$ cat config.mk
export PLATFORM = ihp-sg13g2
export DESIGN_NAME = dmem_responder_flat
export DESIGN_NICKNAME = d
export VERILOG_FILES = /design/src/rtl/dmem_pkg.sv /design/src/rtl/dmem_responder_if.sv /design/src/rtl/dmem_responder_tx_fifo.sv /design/src/rtl/dmem_responder.sv /design/src/flat_wrapper.sv
export SDC_FILE = /design/constraint.sdc
export NUM_CORES = 2
export LEC_CHECK = 0
export BUFFER_PORTS_ARGS = -buffer_cell sg13g2_buf_2
export CORE_ASPECT_RATIO = 1.5
export CORE_UTILIZATION = 45
export CTS_BUF_LIST = sg13g2_buf_8
export CTS_CLUSTER_SIZE = 4
export DETAILED_ROUTE_END_ITERATION = 8
export HOLD_SLACK_MARGIN = 0.02
export PLACE_DENSITY = 0.74
export SLEW_MARGIN = 20
export SYNTH_ARGS = -nofsm -noshare
export SYNTH_HDL_FRONTEND = slang
export SYNTH_SLANG_ARGS = --single-unit
$ cat constraint.sdc
create_clock -name adc_sck -period 1.94 [get_ports adc_sck]
set_input_delay 0.097 -clock adc_sck [delete_from_list [all_inputs] [get_ports adc_sck]]
set_output_delay 0.097 -clock adc_sck [all_outputs]
set_load 0.1 [all_outputs]
$ cat src/rtl/dmem_pkg.sv
// dmem_pkg: address map, STATUS layout and access decode for dmem_responder
package dmem_pkg;

    localparam logic [7:0] REGION_RAM  = 8'h00;
    localparam logic [7:0] REGION_MMIO = 8'h02;

    localparam logic [23:0] OFF_TXDATA = 24'h00_0000;
    localparam logic [23:0] OFF_STATUS = 24'h00_0004;
    localparam logic [23:0] OFF_CYCLES = 24'h00_0008;

    localparam int ST_EMPTY    = 0;
    localparam int ST_FULL     = 1;
    localparam int ST_OVF      = 2;
    localparam int ST_COUNT_LO = 4;
    localparam int ST_COUNT_HI = 7;

    typedef enum logic [2:0] {
        SEL_NONE,
        SEL_RAM,
        SEL_TXDATA,
        SEL_STATUS,
        SEL_CYCLES
    } sel_e;

    // Byte lanes are ignored: every access is treated as a whole word.
    function automatic sel_e decode(input logic [31:0] addr, input logic [31:0] ram_bytes);
        logic [23:0] off;
        off = {addr[23:2], 2'b00};
        if (addr[31:24] == REGION_RAM) return ({8'h00, addr[23:0]} < ram_bytes) ? SEL_RAM : SEL_NONE;
        if (addr[31:24] != REGION_MMIO) return SEL_NONE;
        return off == OFF_TXDATA ? SEL_TXDATA :
               off == OFF_STATUS ? SEL_STATUS :
               off == OFF_CYCLES ? SEL_CYCLES : SEL_NONE;
    endfunction

endpackage

$ cat src/rtl/dmem_responder_if.sv
// dmem_responder_if: core load/store bus plus the transmit byte stream
interface dmem_responder_if;

    logic        MemWrite;
    logic [31:0] Mem_WrAddr;
    logic [31:0] Mem_WrData;
    logic [31:0] ReadData;
    logic [7:0]  tx_data;
    logic        tx_valid;
    logic        tx_ready;

    modport master (
        output MemWrite, Mem_WrAddr, Mem_WrData, tx_ready,
        input  ReadData, tx_data, tx_valid
    );

    modport slave (
        input  MemWrite, Mem_WrAddr, Mem_WrData, tx_ready,
        output ReadData, tx_data, tx_valid
    );

endinterface

$ cat src/rtl/dmem_responder_tx_fifo.sv
// tx_fifo: byte FIFO with registered head, push-through-pop when full
module tx_fifo #(
    parameter int FIFO_DEPTH = 8
) (
    input  logic       clk,
    input  logic       rst,
    input  logic       push,
    input  logic [7:0] push_data,
    input  logic       pop,
    output logic [7:0] head,
    output logic [3:0] count,
    output logic       full,
    output logic       empty
);

    localparam int PW = $clog2(FIFO_DEPTH);

    logic [7:0]    mem [FIFO_DEPTH];
    logic [PW-1:0] rptr, wptr;
    logic          do_push, do_pop;

    assign empty   = count == 4'd0;
    assign full    = count == 4'(FIFO_DEPTH);
    assign do_pop  = pop && !empty;
    assign do_push = push && (!full || do_pop);
    assign head    = empty ? 8'h00 : mem[rptr];

    // Pointers and occupancy; a full FIFO accepts a push only alongside a pop.
    always_ff @(posedge clk) begin
        if (rst) begin
            rptr  <= '0;
            wptr  <= '0;
            count <= 4'd0;
        end else begin
            if (do_push) wptr <= wptr + 1'b1;
            if (do_pop) rptr <= rptr + 1'b1;
            count <= count + {3'b000, do_push} - {3'b000, do_pop};
        end
    end

    // Storage is not reset; the head is masked while empty instead.
    always_ff @(posedge clk) begin
        if (!rst && do_push) mem[wptr] <= push_data;
    end

endmodule

$ cat src/rtl/dmem_responder.sv
// dmem_responder: word RAM plus MMIO window (TX FIFO, STATUS, CYCLES) for the core's data bus
module dmem_responder #(
    parameter int RAM_WORDS  = 64,
    parameter int FIFO_DEPTH = 8
) (
    input logic              adc_sck,
    input logic              reset,
    dmem_responder_if.slave  bus
);

    import dmem_pkg::*;

    localparam int AW = $clog2(RAM_WORDS);

    logic [31:0] ram [RAM_WORDS];
    sel_e        sel;
    logic        push, pop, full, empty, ovf;
    logic [3:0]  count;
    logic [7:0]  head;
    logic [31:0] cycles, status;
    logic [AW-1:0] idx;

    assign sel  = decode(bus.Mem_WrAddr, RAM_WORDS * 4);
    assign idx  = bus.Mem_WrAddr[AW+1:2];
    assign push = bus.MemWrite && sel == SEL_TXDATA;
    assign pop  = bus.tx_valid && bus.tx_ready;

    assign bus.tx_valid = !empty;
    assign bus.tx_data  = head;

    tx_fifo #(.FIFO_DEPTH(FIFO_DEPTH)) u_fifo (
        .clk       (adc_sck),
        .rst       (reset),
        .push      (push),
        .push_data (bus.Mem_WrData[7:0]),
        .pop       (pop),
        .head      (head),
        .count     (count),
        .full      (full),
        .empty     (empty)
    );

    // RAM keeps its contents through reset; stores land on the edge.
    always_ff @(posedge adc_sck) begin
        if (bus.MemWrite && sel == SEL_RAM) ram[idx] <= bus.Mem_WrData;
    end

    // Sticky overflow: set by a push dropped on a full FIFO, cleared by any STATUS write.
    always_ff @(posedge adc_sck) begin
        if (reset) ovf <= 1'b0;
        else if (bus.MemWrite && sel == SEL_STATUS) ovf <= 1'b0;
        else if (push && full && !pop) ovf <= 1'b1;
    end

    // Free-running cycle counter, loadable through the CYCLES register.
    always_ff @(posedge adc_sck) begin
        if (reset) cycles <= 32'd0;
        else if (bus.MemWrite && sel == SEL_CYCLES) cycles <= bus.Mem_WrData;
        else cycles <= cycles + 32'd1;
    end

    // STATUS word assembled from FIFO flags, overflow and occupancy.
    always_comb begin
        status = 32'd0;
        status[ST_EMPTY] = empty;
        status[ST_FULL] = full;
        status[ST_OVF] = ovf;
        status[ST_COUNT_HI:ST_COUNT_LO] = count;
    end

    assign bus.ReadData = sel == SEL_RAM    ? ram[idx] :
                          sel == SEL_STATUS ? status   :
                          sel == SEL_CYCLES ? cycles   : 32'd0;

endmodule
$ cat src/flat_wrapper.sv
// flat-port wrapper written by rule: the top's interface ports become plain ports
module dmem_responder_flat import dmem_pkg::*;
#(
    parameter int RAM_WORDS  = 64,
    parameter int FIFO_DEPTH = 8
)
  (adc_sck, reset, bus_MemWrite, bus_Mem_WrAddr, bus_Mem_WrData, bus_tx_ready, bus_ReadData, bus_tx_data, bus_tx_valid);
  dmem_responder_if bus_i ();
  input logic adc_sck;
  input logic reset;
  input wire logic [$bits(bus_i.MemWrite)-1:0] bus_MemWrite;
  input wire logic [$bits(bus_i.Mem_WrAddr)-1:0] bus_Mem_WrAddr;
  input wire logic [$bits(bus_i.Mem_WrData)-1:0] bus_Mem_WrData;
  input wire logic [$bits(bus_i.tx_ready)-1:0] bus_tx_ready;
  output wire logic [$bits(bus_i.ReadData)-1:0] bus_ReadData;
  output wire logic [$bits(bus_i.tx_data)-1:0] bus_tx_data;
  output wire logic [$bits(bus_i.tx_valid)-1:0] bus_tx_valid;
  assign bus_i.MemWrite = bus_MemWrite;
  assign bus_i.Mem_WrAddr = bus_Mem_WrAddr;
  assign bus_i.Mem_WrData = bus_Mem_WrData;
  assign bus_i.tx_ready = bus_tx_ready;
  assign bus_ReadData = bus_i.ReadData;
  assign bus_tx_data = bus_i.tx_data;
  assign bus_tx_valid = bus_i.tx_valid;
  dmem_responder #(.RAM_WORDS(RAM_WORDS), .FIFO_DEPTH(FIFO_DEPTH)) u_core (.adc_sck(adc_sck), .reset(reset), .bus(bus_i));
endmodule
==> metrics.txt <==
status finished with violations; violated checks fanout limit, setup timing; Mapped Area 186000 sq um; Max-Cap Viols 0; Ys Warns 1; CP required 1.84 ns; Syn-to-layout area delta 27.7%; Final WS setup -0.410 ns; Final period util 121%; Via density 6.73; chip height 822 um; GP Congestion 0.526; pins over their fanout limit 10; fraction of layout cells with a size suffix above 1 17.7%; Initial Util 45.3%; largest net degree at the start of global routing 17; DP Worst Slack -0.923 ns; CTS max path bufs 4; Crit path largest cell delay 0.30 ns; Crit. End Element primary output; cell area power density 461 nW/um^2; synth top area cells dfrbpq_1 (57%), mux2_1 (24%), mux4_1 (2.9%); CP arrival 2.25 ns; DR vias 77.4k; Yosys reg bits 2158; PortBufs 106; Pre-Repair DR Iteration Count 5; sequential share of the synthesized area 56.9%; Tot GR Track Use 13.9%; post-route antenna net violation count 0; measured slew at the worst slew-check pin 0.561 ns; dpl hpwl 387000 um; Worst-path clk slew 0.02 ns; Syn Area/Cell 24.5 sq um; post-layout min period 2.35 ns; Netlist cell types 36; worst path cell trace buf_4, buf_8, buf_8, buf_1, buf_1, mux4_1, a22oi_1, a21o_1, nand3_1, a221oi_1, a221oi_1, buf_4, buf_16; Mapped Cells 7598; vias in the first global route 77.2k; Routed WL 512000 um; H-tree depth 7; antenna violations before repair 5; wire length per cell 44.5 um; final instance area 237000 sq um; Final Max Slew Viols 0; clock root cell buf_8; setup repair after global routing missed its margin yes; Placeable Area 410000 sq um; placed instance area 217000 sq um; endpoints failing setup 32; Slew headroom 77.6%; CP Max Fanout 7; First DRT Iteration DRCs 6910; top-count cell post-synth mux2_1; delay-heaviest family, CP buffers and inverters; Peak VDD IR 15200 uV; crit path kind in -> out; CP startpoint kind primary input; die width 560 um; total congestion overflow 0; global-route wire length before repair 713000 um; leakage power 12800 nW; worst min path class in -> reg; clock sink total 2158; most frequent cells after synthesis mux2_1 (2503), dfrbpq_1 (2158), a22oi_1 (381); Num CTS Buffers 677; DRC violations left 0; number of well taps 0; PnR Total Power 0.109 W; Peak Freq 425 MHz; clock latency on the worst-skew pair 0.55 ns; Final Hold Viols 0; CP Buf/Inv Count 7; # nets final 11.5k; Clock Skews 0.0182 ns; Yosys top cell by area dfrbpq_1; CTS tree built; Synth top area share 56.9%; IO Count 109; DIE AREA 460000 sq um; top_reg_cell synth dfrbpq_1; critical path's slowest cell mux4_1; Core Rows 207
==> final timing paths <==
check	cells past startpoint	startpoint	slack, ns	endpoint
max	13	bus_Mem_WrAddr[3]	-0.41	bus_ReadData[22]
min	9	bus_Mem_WrAddr[27]	0.17	u_core.u_fifo.wptr[0]
max reg2reg	10	u_core.cycles[0]	0.15	u_core.cycles[27]
min reg2reg	1	u_core.ram[25][2]	0.31	u_core.ram[25][2]
==> cell usage in the layout, fill, tap and decap left out, drive strengths merged, types with 20 or more instances in the layout <==
| cell | instances |
|---|---|
| a21oi | 208 |
| a22oi | 381 |
| nand3 | 41 |
| inv | 34 |
| mux2 | 2503 |
| nand2b | 45 |
| dlygate4sd3 | 41 |
| tiehi | 2158 |
| nor3 | 38 |
| nor4 | 34 |
| a221oi | 247 |
| buf | 2659 |
| nand2 | 154 |
| nor2 | 232 |
| o21ai | 267 |
| mux4 | 141 |
| xnor2 | 21 |
| dfrbpq | 2158 |
| a21o | 20 |
| and2 | 36 |
==> cell families after synthesis <==
family	share of synthesized area [%]
multiplexers	27.3
AND/OR/NAND/NOR	2.95
flip-flops	56.9
other	0.00391
buffers and inverters	5.91
AO/OA/AOI/OAI	6.61
XOR/XNOR	0.297
==> through the flow <==
step | util [%] | cells | hold slack (ns) | setup TNS [ns]
2_1_floorplan | - | 9755 | 0.271 | -0.636
3_5_place_dp | 53.0 | 10664 | 0.292 | -187.11
5_1_grt | 57.9 | 11506 | 0.0473 | -13.98
4_1_cts | 57.8 | 11490 | 0.0518 | -9.91
6_report | 57.9 | 11507 | 0.171 | -6.29
3_3_place_gp | 53.0 | 10664 | 0.295 | -157.82
==> power breakdown <==
| part | internal [W] | switching, W |
|---|---|---|
| registers | 0.0604 | 0.0000607 |
| logic | 0.00158 | 0.00287 |
| clock network | 0.0292 | 0.0153 |
| total | 0.0911 | 0.0183 |
==> flip-flops by register name, summed over array words and instances, names as in the netlist, named ones only <==
signal               cells
u_core.u_fifo.mem       64
u_core.ram            2048
u_core.ovf               1
u_core.u_fifo.wptr       3
u_core.cycles           32
u_core.u_fifo.count      4
u_core.u_fifo.rptr       3
==> repair_timing <==
item / CTS / global route
endpoints found under the hold margin: 733 / 2
endpoints found under the setup margin: 40 / 40
setup buffers: 19 / 8
hold buffers: 39 / 2
pin swaps: 93 / 64
gates resized for setup: 102 / 44
==> per-layer routing <==
layer   GRT usage (%)  wire [um]  up-vias
Metal5        0.00663        625        -
Metal4           2.61      50900       84
Metal3           20.0     204000     4152
Metal2           34.3     256000    37840
Metal1              -          -    35338
==> final cells by class <==
type	count	area, sq um
clock inverters	1	7.26
clock buffers	777	18300
tie cells	2158	15700
inverters	33	181
repair buffers	1923	27800
diodes	7	38.1
flip-flops and latches	2158	106000
fillers	19579	173000
multi-input cells	4450	69500
==> worst min-delay path, stage by stage <==
cell and delay [ns]:
buf_2 0.06, nor4_2 0.03, nand4_1 0.04, buf_2 0.10
or2_1 0.12, nor4_2 0.06, buf_1 0.07, xnor2_1 0.07
nor2_1 0.03
Note: power is estimated with default switching activity, not from simulation.
